$ cat config.mk
export PLATFORM = ihp-sg13g2
export DESIGN_NAME = seq_divider
export DESIGN_NICKNAME = d
export VERILOG_FILES = /design/src/rtl/alu_pkg.sv /design/src/rtl/seq_divider_div_step.sv /design/src/rtl/seq_divider.sv
export SDC_FILE = /design/constraint.sdc
export NUM_CORES = 1
export LEC_CHECK = 0
export BUFFER_PORTS_ARGS = -buffer_cell sg13g2_buf_2
export CAP_MARGIN = 20
export CORE_ASPECT_RATIO = 0.6
export CORE_MARGIN = 20
export CORE_UTILIZATION = 57
export DETAILED_ROUTE_END_ITERATION = 12
export PLACE_DENSITY = 0.83
export SLEW_MARGIN = 10
export SYNTH_ARGS = -nofsm -noshare
export SYNTH_HDL_FRONTEND = slang
export SYNTH_SLANG_ARGS = --single-unit
$ cat constraint.sdc
create_clock -name clk -period 2.1 [get_ports clk]
set_input_delay 0.105 -clock clk [delete_from_list [all_inputs] [get_ports clk]]
set_output_delay 0.105 -clock clk [all_outputs]
set_load 0.01 [all_outputs]
$ cat src/rtl/alu_pkg.sv
// Shared definitions for the ALU breadboard: divider FSM states, default
// widths, the divide-by-zero fill bit and the iteration-counter width helper.
package alu_pkg;

  typedef enum logic [1:0] {
    IDLE = 2'd0,
    RUN  = 2'd1,
    DONE = 2'd2
  } state_t;

  localparam int unsigned WIDTH_DEF     = 16;
  localparam int unsigned OUT_WIDTH_DEF = 32;

  // Every result bit takes this value when the divisor is zero.
  localparam logic DIVZERO_FILL = 1'b1;

  // Width of a counter that indexes WIDTH iterations (at least one bit).
  function automatic int unsigned cnt_w(input int unsigned w);
    return (w > 1) ? $clog2(w) : 1;
  endfunction

endpackage

$ cat src/rtl/seq_divider_div_step.sv
// One restoring-division iteration: shift the next dividend bit into the
// partial remainder, trial-subtract the divisor, keep the result if it did
// not borrow, and shift the matching quotient bit in.
module div_step
  import alu_pkg::*;
#(
  parameter int unsigned WIDTH = WIDTH_DEF
) (
  input  logic [WIDTH-1:0] i_rem,
  input  logic [WIDTH-1:0] i_q,
  input  logic [WIDTH-1:0] i_div,
  output logic [WIDTH-1:0] o_rem,
  output logic [WIDTH-1:0] o_q
);

  logic [WIDTH:0] w_shift;
  logic [WIDTH:0] w_trial;

  // Since rem < divisor, a non-borrowing trial always fits back in WIDTH bits.
  always_comb begin
    w_shift = {i_rem, i_q[WIDTH-1]};
    w_trial = w_shift - {1'b0, i_div};
    if (w_trial[WIDTH] == 1'b0) begin
      o_rem = w_trial[WIDTH-1:0];
      o_q   = {i_q[WIDTH-2:0], 1'b1};
    end else begin
      o_rem = w_shift[WIDTH-1:0];
      o_q   = {i_q[WIDTH-2:0], 1'b0};
    end
  end

endmodule

$ cat src/rtl/seq_divider.sv
// Multi-cycle unsigned restoring divider: one quotient bit per clock,
// zero-extended quotient/remainder, all-ones results on divide-by-zero.
module seq_divider
  import alu_pkg::*;
#(
  parameter int unsigned WIDTH     = WIDTH_DEF,
  parameter int unsigned OUT_WIDTH = OUT_WIDTH_DEF
) (
  input  logic                 clk,
  input  logic                 reset,
  input  logic                 start,
  input  logic [WIDTH-1:0]     inputA,
  input  logic [WIDTH-1:0]     inputB,
  output logic                 busy,
  output logic                 done,
  output logic [OUT_WIDTH-1:0] resDiv,
  output logic [OUT_WIDTH-1:0] resMod,
  output logic                 divZero
);

  localparam int unsigned     CW   = cnt_w(WIDTH);
  localparam logic [CW-1:0]   LAST = CW'(WIDTH - 1);

  state_t               r_state;
  state_t               w_state_next;
  logic [CW-1:0]        r_count;
  logic [WIDTH-1:0]     r_b;
  logic [WIDTH-1:0]     r_q;
  logic [WIDTH-1:0]     r_rem;
  logic [WIDTH-1:0]     w_rem_next;
  logic [WIDTH-1:0]     w_q_next;
  logic                 r_done;
  logic                 r_div_zero;
  logic [OUT_WIDTH-1:0] r_res_div;
  logic [OUT_WIDTH-1:0] r_res_mod;
  logic                 w_accept;
  logic                 w_b_zero;
  logic                 w_last;

  div_step #(
    .WIDTH(WIDTH)
  ) u_step (
    .i_rem(r_rem),
    .i_q  (r_q),
    .i_div(r_b),
    .o_rem(w_rem_next),
    .o_q  (w_q_next)
  );

  assign w_accept = start && ((r_state == IDLE) || (r_state == DONE));
  assign w_b_zero = (inputB == '0);
  assign w_last   = (r_count == LAST);

  assign busy    = (r_state == RUN);
  assign done    = r_done;
  assign resDiv  = r_res_div;
  assign resMod  = r_res_mod;
  assign divZero = r_div_zero;

  // State register.
  always_ff @(posedge clk or posedge reset) begin
    if (reset) r_state <= IDLE;
    else       r_state <= w_state_next;
  end

  // Next-state logic; DONE accepts a new start just like IDLE.
  always_comb begin
    w_state_next = r_state;
    unique case (r_state)
      IDLE, DONE: if (w_accept) w_state_next = w_b_zero ? DONE : RUN;
      RUN:        if (w_last)   w_state_next = DONE;
      default:    w_state_next = IDLE;
    endcase
  end

  // Operand latch, iteration datapath, counter and result registers.
  // The last RUN step commits the divider's next values straight into the
  // results so DONE is reached after exactly WIDTH iterations.
  always_ff @(posedge clk or posedge reset) begin
    if (reset) begin
      r_count    <= '0;
      r_b        <= '0;
      r_q        <= '0;
      r_rem      <= '0;
      r_done     <= 1'b0;
      r_div_zero <= 1'b0;
      r_res_div  <= '0;
      r_res_mod  <= '0;
    end else begin
      r_done <= 1'b0;
      unique case (r_state)
        IDLE, DONE: begin
          if (w_accept) begin
            if (w_b_zero) begin
              r_res_div  <= {OUT_WIDTH{DIVZERO_FILL}};
              r_res_mod  <= {OUT_WIDTH{DIVZERO_FILL}};
              r_div_zero <= 1'b1;
              r_done     <= 1'b1;
            end else begin
              r_b     <= inputB;
              r_q     <= inputA;
              r_rem   <= '0;
              r_count <= '0;
            end
          end
        end
        RUN: begin
          r_rem   <= w_rem_next;
          r_q     <= w_q_next;
          r_count <= r_count + 1'b1;
          if (w_last) begin
            r_res_div  <= OUT_WIDTH'(w_q_next);
            r_res_mod  <= OUT_WIDTH'(w_rem_next);
            r_div_zero <= 1'b0;
            r_done     <= 1'b1;
          end
        end
        default: ;
      endcase
    end
  end

endmodule

==> results by group, run 1 <==
Run status
  – Outcome: finished with violations
  – Failing checks: fanout limit, setup timing

STA
  – Setup tns final: -0.0235 ns
  – Max_slew headroom: 83.1%
  – Worst Skew: 0.00843 ns
  – RSZ-0062 raised after global routing: yes
  – Endpoints failing hold: 0
  – Achievable frequency: 473 MHz
  – Final setup viols: 2
  – Final Critical Period: 2.11 ns
  – Max-fanout violation count: 1
  – Tightest Pin Transition: 0.425 ns
  – Final period util: 101%
  – Final worst setup slack: -0.0126 ns
  – Slew Viols, Final: 0

Global route
  – Initial antenna violation count: 0
  – Largest net degree at the start of global routing: 17
  – GRT Resource Usage Total: 9.66%
  – Total congestion overflow: 0
  – Vias in the first global route: 4799
  – First-pass GRT wire length: 32100 um

Power
  – Leakage: 0.359 uW
  – Clock power frac: 17.3%
  – Sw power: 3340 uW
  – Switching Share: 34.2%
  – Internal Power: 6440 uW
  – PwrDens: 875 nW/um2
  – Seq pwr share: 38.9%
  – Overall power: 9780 uW
  – Gate power share: 43.8%
  – Worst vdd ir: 0.0216 V

Worst setup path
  – CP cell instances: nor2b_2 > a221oi_1 > or4_1 > a221oi_1 > a22oi_1 > buf_2 > buf_1 > or2_2 > mux2_1 > a22oi_1 > a221oi_1 > a21o_1
  – Crit path max fanout: 7
  – Req. time, crit path: 2.28 ns
  – CP peak stage delay: 0.25 ns
  – CP bufs+invs: 2
  – CP Class: reg2reg
  – Most used cell, CP: a221oi_1
  – Worst setup EP type: register
  – Slowest-stage cell, CP: or4_1
  – CP delay by family, top: compound AO/OA/AOI/OAI gates
  – Startpoint Class: register
  – Critical path arrival: 2.29 ns

Synth
  – Biggest area consumer among synthesized cells: dfrbpq_1
  – Post-synth net total: 652
  – Yosys Warn Count: 1
  – Post-synth top flop: dfrbpq_1
  – Commonest cells in the netlist: o21ai_1, dfrbpq_1, nand2_1, buf_1, inv_1
  – Synth top area cells: dfrbpq_1, o21ai_1, nand2_1
  – Share of the synthesized area in the top cell type: 46.6%
  – Mapped cell area: 9250 um2
  – Register area share after synthesis: 46.6%
  – Post-Syn Instances: 617
  – Post-Syn Area per Cell: 15.0 um2
  – Top-count cell post-synth: o21ai_1
  – Yosys reg bits: 88
  – Synth cell types: 37

Route
  – Drt via density: 6.38
  – DRT iter0 DRCs: 390
  – Number of DRC violations after detailed routing: 0
  – Post-route ant nets: 0
  – 1st-pass router iterations: 4
  – Final WL: 20700 um
  – Via count: 4868
  – Wire per inst: 27.1 um

Final layout
  – Area delta synth->final: 20.8%
  – Number of diodes: 0
  – Share of layout cells above drive strength 1: 20.1%
  – Non-filler cells in the finished layout: 763
  – Nets@finish: 792
  – Final core occ: 72.0%

Place
  – # port buffers: 101
  – Final Wtd Congestion: 0.591
  – HPWL after DPL: 15800 um
  – Placed cells: 717

Clock tree
  – CTS tree: done
  – Clock buffer depth: 2
  – CTS Buf Count: 17
  – Worst-Skew Late Latency: 0.30 ns
  – Total clock sinks: 88
  – Root buf cell: buf_8
  – Worst-path clk slew: 0.03 ns
  – H-tree levels: 4

Hold path
  – Hold Crit Class: in2reg

Die
  – Die Ht: 139 um
  – I/O Pins: 102
  – Die span in x: 204 um
  – Initial core utilization: 59.6%
  – Total die area: 28400 um2
  – Number of well taps: 0
  – Core Rows: 25
  – Total core area: 15500 um2

Run
  – Max Cap Viol: 0
## power by group through the flow
stage / Sequential, uW / Combinational [uW] / Clock, uW
2_1_floorplan: 3730 / 2940 / 0
3_3_place_gp: 3780 / 3700 / 0
3_5_place_dp: 3810 / 3840 / 0
4_1_cts: 3800 / 3910 / 1710
5_1_grt: 3870 / 4650 / 1770
6_report: 3810 / 4280 / 1690
## flip-flops by register name (all words and copies together) (netlist names)
| signal | cells |
|---|---|
| done | 1 |
| r_b | 16 |
| r_count | 4 |
| r_q | 16 |
| r_rem | 16 |
| r_state | 2 |
| resDiv | 17 |
| resMod | 16 |
## worst register-to-register path: cells and delay by family (launching register included)
family	cells	stage delay, ns
buf+inv	2	0.23
compound gates	6	0.90
mux	1	0.16
flops	1	0.19
simple gates	3	0.53
## timing repair
item                                    CTS  global route
hold buffers                             11             1
gates resized for setup                   0            23
endpoints found under the setup margin    0            30
endpoints found under the hold margin    11             1
setup buffers                             0             9
## stage by stage
stage | cell area (um2) | worst slack, ns | hold WS, ns
floorplan | 9250 | 0.263 | 0.201
global placement | 10000 | 0.131 | 0.274
detailed placement | 10000 | 0.0383 | 0.282
CTS | 11000 | 0.00923 | 0.00625
global route | 11200 | -0.102 | 0.0151
finish | 11200 | -0.0126 | 0.0171
## cell families after synthesis
| logic type | Yosys count | synth area share, % |
|---|---|---|
| muxes | 13 | 2.57 |
| and+or+nand+nor | 218 | 20.8 |
| buffers and inverters | 117 | 10.1 |
| xor gates and xnor gates | 23 | 3.61 |
| DFF | 88 | 46.6 |
| AOI/OAI and AO/OA | 158 | 16.3 |
## final timing paths
kind	startpoint	end	slack, ns	cells after the start
min reg2reg	r_count[3]	r_count[3]	0.30	2
max reg2reg	r_b[5]	r_rem[15]	-0.01	12
min in group asynchronous	reset	resMod[9]	0.28	3
max	r_b[5]	r_rem[15]	-0.01	12
min	inputB[2]	r_b[2]	0.02	2
max in group asynchronous	reset	r_rem[4]	1.35	5
## final cells by class
cell class / count / area, um2
inverters: 40 / 220
clock inverters: 8 / 43.5
fillers: 691 / 4340
clock buffers: 17 / 749
repair buffers: 198 / 1780
flip-flops and latches: 88 / 4310
multi-input cells: 412 / 4070
## per-layer routing
layer   vias up  wire (um)  track usage [%]  share of wire, %
Metal1     2417          -                -                 -
Metal2     2276      10100             23.1                49
Metal3      170       9860             16.3                48
Metal4        5        703           0.0470               3.4
Metal5        -         46                0              0.22
## cells in the final DEF (no fill, tap or decap), drive strengths merged, types with 13 or more instances in the layout
cell type / Yosys / layout
buf: 77 / 203
o21ai: 120 / 120
dfrbpq: 88 / 88
nand2: 82 / 82
inv: 40 / 48
nor2: 26 / 26
nand3: 25 / 25
a21oi: 18 / 18
xnor2: 16 / 16
nand2b: 14 / 14
mux2: 13 / 13
Power figures use the tool's default switching activity.
==> run 2, diff against run 1 <==
TNS_END_PERCENT = 50   (was default)
==> results by group, run 2 (synthesis gave the netlist of run 1 again) <==
Run status
  – Outcome: finished with violations
  – Failing checks: fanout limit, setup timing

Clock tree
  – H-tree levels: 4
  – CTS tree: done
  – Worst-Skew Late Latency: 0.30 ns
  – CTS Buf Count: 17
  – Total clock sinks: 88
  – Clock buffer depth: 2
  – Root buf cell: buf_8
  – Worst-path clk slew: 0.03 ns

STA
  – Slew Viols, Final: 0
  – Max_slew headroom: 84.0%
  – Tightest Pin Transition: 0.400 ns
  – Achievable frequency: 476 MHz
  – Max-fanout violation count: 1
  – Endpoints failing hold: 0
  – Final setup viols: 1
  – Final Critical Period: 2.10 ns
  – Final worst setup slack: -0.000149 ns
  – Worst Skew: 0.00765 ns
  – RSZ-0062 raised after global routing: yes
  – Final period util: 100%

Global route
  – Initial antenna violation count: 0
  – Vias in the first global route: 4799
  – First-pass GRT wire length: 32100 um
  – GRT Resource Usage Total: 9.66%
  – Total congestion overflow: 0
  – Largest net degree at the start of global routing: 17

Worst setup path
  – CP cell instances: nor2b_2 > a221oi_1 > or4_1 > a221oi_1 > a22oi_1 > buf_2 > buf_1 > or2_2 > mux2_1 > a22oi_1 > a221oi_1 > a21o_1
  – CP Class: reg2reg
  – CP delay by family, top: compound AO/OA/AOI/OAI gates
  – Startpoint Class: register
  – Slowest-stage cell, CP: or4_1
  – CP bufs+invs: 2
  – Req. time, crit path: 2.28 ns
  – CP peak stage delay: 0.25 ns
  – Most used cell, CP: a221oi_1
  – Crit path max fanout: 7
  – Worst setup EP type: register
  – Critical path arrival: 2.28 ns

Die
  – Die span in x: 204 um
  – Die Ht: 139 um
  – Total core area: 15500 um2
  – Initial core utilization: 59.6%
  – Total die area: 28400 um2
  – I/O Pins: 102
  – Core Rows: 25
  – Number of well taps: 0

Place
  – # port buffers: 101
  – HPWL after DPL: 15800 um
  – Final Wtd Congestion: 0.591
  – Placed cells: 717

Final layout
  – Max reg flops: 17
  – Area delta synth->final: 20.6%
  – Final core occ: 71.9%
  – Nets@finish: 790
  – Non-filler cells in the finished layout: 761
  – Share of layout cells above drive strength 1: 20.0%
  – Number of diodes: 0
  – Most frequent cells in the layout: o21ai_1, buf_2, dfrbpq_1
  – Commonest non-fill, non-tap cell in the layout: o21ai_1

Power
  – PwrDens: 873 nW/um2
  – Worst vdd ir: 0.0217 V
  – Leakage: 0.360 uW

Route
  – Number of DRC violations after detailed routing: 0
  – 1st-pass router iterations: 4
  – Final WL: 20700 um
  – DRT iter0 DRCs: 377
  – Drt via density: 6.42
  – Wire per inst: 27.1 um
  – Via count: 4889
  – Post-route ant nets: 0

Hold path
  – Hold Crit Class: in2reg

Run
  – Max Cap Viol: 0
[run 2: cell count changes in the layout (fill, tap and decap cells not counted), sizes merged]
| cell | delta |
|---|---|
| buf | -2 |
[run 2: worst paths after layout]
| kind | from | to | slack (ns) | depth (start not counted) |
|---|---|---|---|---|
| max | r_b[5] | r_rem[15] | -0.0001 | 12 |
| min in group asynchronous | reset | resMod[9] | 0.29 | 3 |
| min | inputB[2] | r_b[2] | 0.02 | 2 |
| min reg2reg | r_count[3] | r_count[3] | 0.30 | 2 |
| max reg2reg | r_b[5] | r_rem[15] | -0.0001 | 12 |
| max in group asynchronous | reset | r_rem[4] | 1.34 | 5 |
[run 2: power by group]
| group | switching [uW] | total [uW] | internal, uW |
|---|---|---|---|
| sequential | 375 | 3810 | 3430 |
| clock | 540 | 1690 | 1150 |
| combinational | 2410 | 4240 | 1830 |
[run 2: cell type report]
cell class | count | area (um2)
multi-input cells | 412 | 4060
repair buffers | 196 | 1770
clock inverters | 8 | 43.5
flip-flops and latches | 88 | 4310
clock buffers | 17 | 749
fillers | 692 | 4360
inverters | 40 | 220
[run 2: through the flow]
stage | instance area [um2] | TNS, ns | worst slack [ns] | total power [uW] | hold slack (ns)
after global placement | 10000 | 0 | 0.131 | 7480 | 0.274
after floorplan | 9250 | 0 | 0.263 | 6670 | 0.201
after detailed placement | 10000 | 0 | 0.0383 | 7660 | 0.282
after CTS | 11000 | 0 | 0.00923 | 9410 | 0.00625
final | 11200 | -0.000149 | -0.000149 | 9740 | 0.0169
after global routing | 11200 | -0.681 | -0.102 | 10200 | 0.0151
[run 2: worst reg2reg max path, delay by kind of cell, from the launching register on]
kind,cells,stage delay (ns)
muxes,1,0.16
DFF,1,0.19
AOI/OAI and AO/OA,6,0.89
buffers and inverters,2,0.23
and+or+nand+nor,3,0.53
[run 2: repair_timing]
item,4_1_cts,5_1_grt
setup buffers,0,7
endpoints found under the hold margin,11,1
resized for setup,0,22
endpoints found under the setup margin,0,30
hold buffers,11,1
[run 2: metal layers]
| metal | vias up | wire length (um) | track usage, % |
|---|---|---|---|
| Metal5 | - | 98 | 0 |
| Metal4 | 11 | 721 | 0.0470 |
| Metal2 | 2282 | 10100 | 23.1 |
| Metal1 | 2416 | - | - |
| Metal3 | 180 | 9760 | 16.3 |
==> run 3, diff against run 2 <==
HOLD_SLACK_MARGIN = 0.05   (was default)
==> results by group, run 3 (synthesis gave the netlist of run 1 again) <==
Power
  – Worst vdd ir: 0.0202 V
  – PwrDens: 864 nW/um2
  – Leakage: 0.354 uW

Final layout
  – Number of diodes: 0
  – Share of layout cells above drive strength 1: 19.9%
  – # fillers: 678
  – Final core occ: 72.8%
  – Commonest non-fill, non-tap cell in the layout: o21ai_1
  – Area delta synth->final: 22.0%
  – Design Area, Final: 11300 um2
  – Max reg flops: 17
  – Most frequent cells in the layout: o21ai_1, buf_2, dfrbpq_1
  – Nets@finish: 798

Hold path
  – Hold Crit Class: in2reg
  – Hold path cells: 5

STA
  – Tightest Pin Transition: 0.413 ns
  – Achievable frequency: 469 MHz
  – RSZ-0062 raised after global routing: yes
  – Final Critical Period: 2.13 ns
  – Final worst setup slack: -0.0300 ns
  – Final period util: 101%
  – Endpoints failing hold: 0
  – WHS: 0.0633 ns
  – Slew Viols, Final: 0
  – Max-fanout violation count: 1
  – Worst Skew: 0.00635 ns
  – Setup tns final: -0.0596 ns
  – Max_slew headroom: 83.5%
  – Final setup viols: 2

Worst setup path
  – CP bufs+invs: 1
  – CP Class: reg2reg
  – Req. time, crit path: 2.28 ns
  – Worst setup EP type: register
  – Critical Path Stages: 11
  – Most used cell, CP: a221oi_1
  – Critical path arrival: 2.31 ns
  – CP peak stage delay: 0.25 ns
  – Slowest-stage cell, CP: or4_1
  – CP delay by family, top: compound AO/OA/AOI/OAI gates
  – Startpoint Class: register
  – Crit path max fanout: 7
  – Worst-case reg-to-reg path depth: 11
  – CP cell instances: nor2b_2 > a221oi_1 > or4_1 > a221oi_1 > a22oi_1 > buf_2 > o21ai_1 > and3_1 > a22oi_1 > a221oi_1 > a21o_1

Route
  – Post-route ant nets: 0
  – DRT iter0 DRCs: 414
  – Number of DRC violations after detailed routing: 0
  – Drt via density: 6.48
  – Wire per inst: 27.0 um
  – 1st-pass router iterations: 4
  – Final WL: 20800 um
  – Via count: 4983

Clock tree
  – Worst-path clk slew: 0.03 ns
  – Worst-Skew Late Latency: 0.30 ns
  – Total clock sinks: 88
  – Root buf cell: buf_8
  – Clock buffer depth: 2
  – H-tree levels: 4
  – CTS Buf Count: 17
  – CTS tree: done

Die
  – Die Ht: 139 um
  – Total die area: 28400 um2
  – Initial core utilization: 59.6%
  – Number of well taps: 0
  – Die span in x: 204 um
  – I/O Pins: 102
  – Total core area: 15500 um2
  – Core Rows: 25

Global route
  – GRT Resource Usage Total: 9.76%
  – Initial antenna violation count: 0
  – Vias in the first global route: 4859
  – First-pass GRT wire length: 32500 um
  – Largest net degree at the start of global routing: 17
  – Total congestion overflow: 0

Place
  – Final Wtd Congestion: 0.591
  – Post-place setup slack: 0.0383 ns
  – HPWL after DPL: 15800 um
  – Post-place instance area: 10000 um2
  – # port buffers: 101

Run status
  – Outcome: finished with violations
  – Failing checks: fanout limit, setup timing

Run
  – Max Cap Viol: 0
-- run 3: cell count changes in the layout (fill, tap and decap cells not counted) --
cell | previous run | this run
dlygate4sd3_1 | 12 | 20
nand2b_2 | 2 | 3
nand2b_1 | 12 | 11
-- run 3: timing repair --
| item | 4_1_cts | 5_1_grt |
|---|---|---|
| gates resized for setup | 0 | 23 |
| setup endpoints to repair | 0 | 30 |
| setup buffers | 0 | 7 |
| hold buffers | 20 | 0 |
| endpoints found under the hold margin | 20 | 0 |
-- run 3: power by group --
| group | internal, uW | switching [uW] | total [uW] |
|---|---|---|---|
| Combinational | 1840 | 2420 | 4260 |
| Clock | 1150 | 538 | 1690 |
| Sequential | 3430 | 374 | 3810 |
| Total | 6430 | 3330 | 9760 |
-- run 3: worst paths after layout --
path | from | to | slack [ns]
max | r_b[5] | r_rem[15] | -0.03
min in group asynchronous | reset | resMod[9] | 0.30
min reg2reg | r_count[3] | r_count[3] | 0.30
max in group asynchronous | reset | r_rem[4] | 1.34
min | inputA[0] | r_q[0] | 0.06
max reg2reg | r_b[5] | r_rem[15] | -0.03
-- run 3: metrics by stage --
step | cells | total power (uW)
after floorplan | 617 | 6670
after global placement | 717 | 7480
after detailed placement | 717 | 7660
after CTS | 762 | 9420
after global routing | 769 | 10300
final | 769 | 9760
-- run 3: worst reg2reg max path: stages, from the launching register on --
cell,delay [ns]
dfrbpq_2,0.19
nor2b_2,0.13
a221oi_1,0.07
or4_1,0.25
a221oi_1,0.21
a22oi_1,0.19
buf_2,0.15
o21ai_1,0.20
and3_1,0.18
a22oi_1,0.09
a221oi_1,0.22
a21o_1,0.15
-- run 3: final cells by class --
cell class	instances	area, um2	share of cell area [%]
clock buffer	17	749	6.64
clock inverter	8	43.5	0.386
inverter	40	220	1.94
multi-input combinational	412	4070	36.0
sequential	88	4310	38.2
timing repair buffer	204	1900	16.8
-- run 3: layer usage --
layer,routed length (um),track usage [%],vias up
Metal1,-,-,2435
Metal3,9830,16.5,208
Metal5,72,0,-
Metal2,10000,23.2,2333
Metal4,879,0.141,7
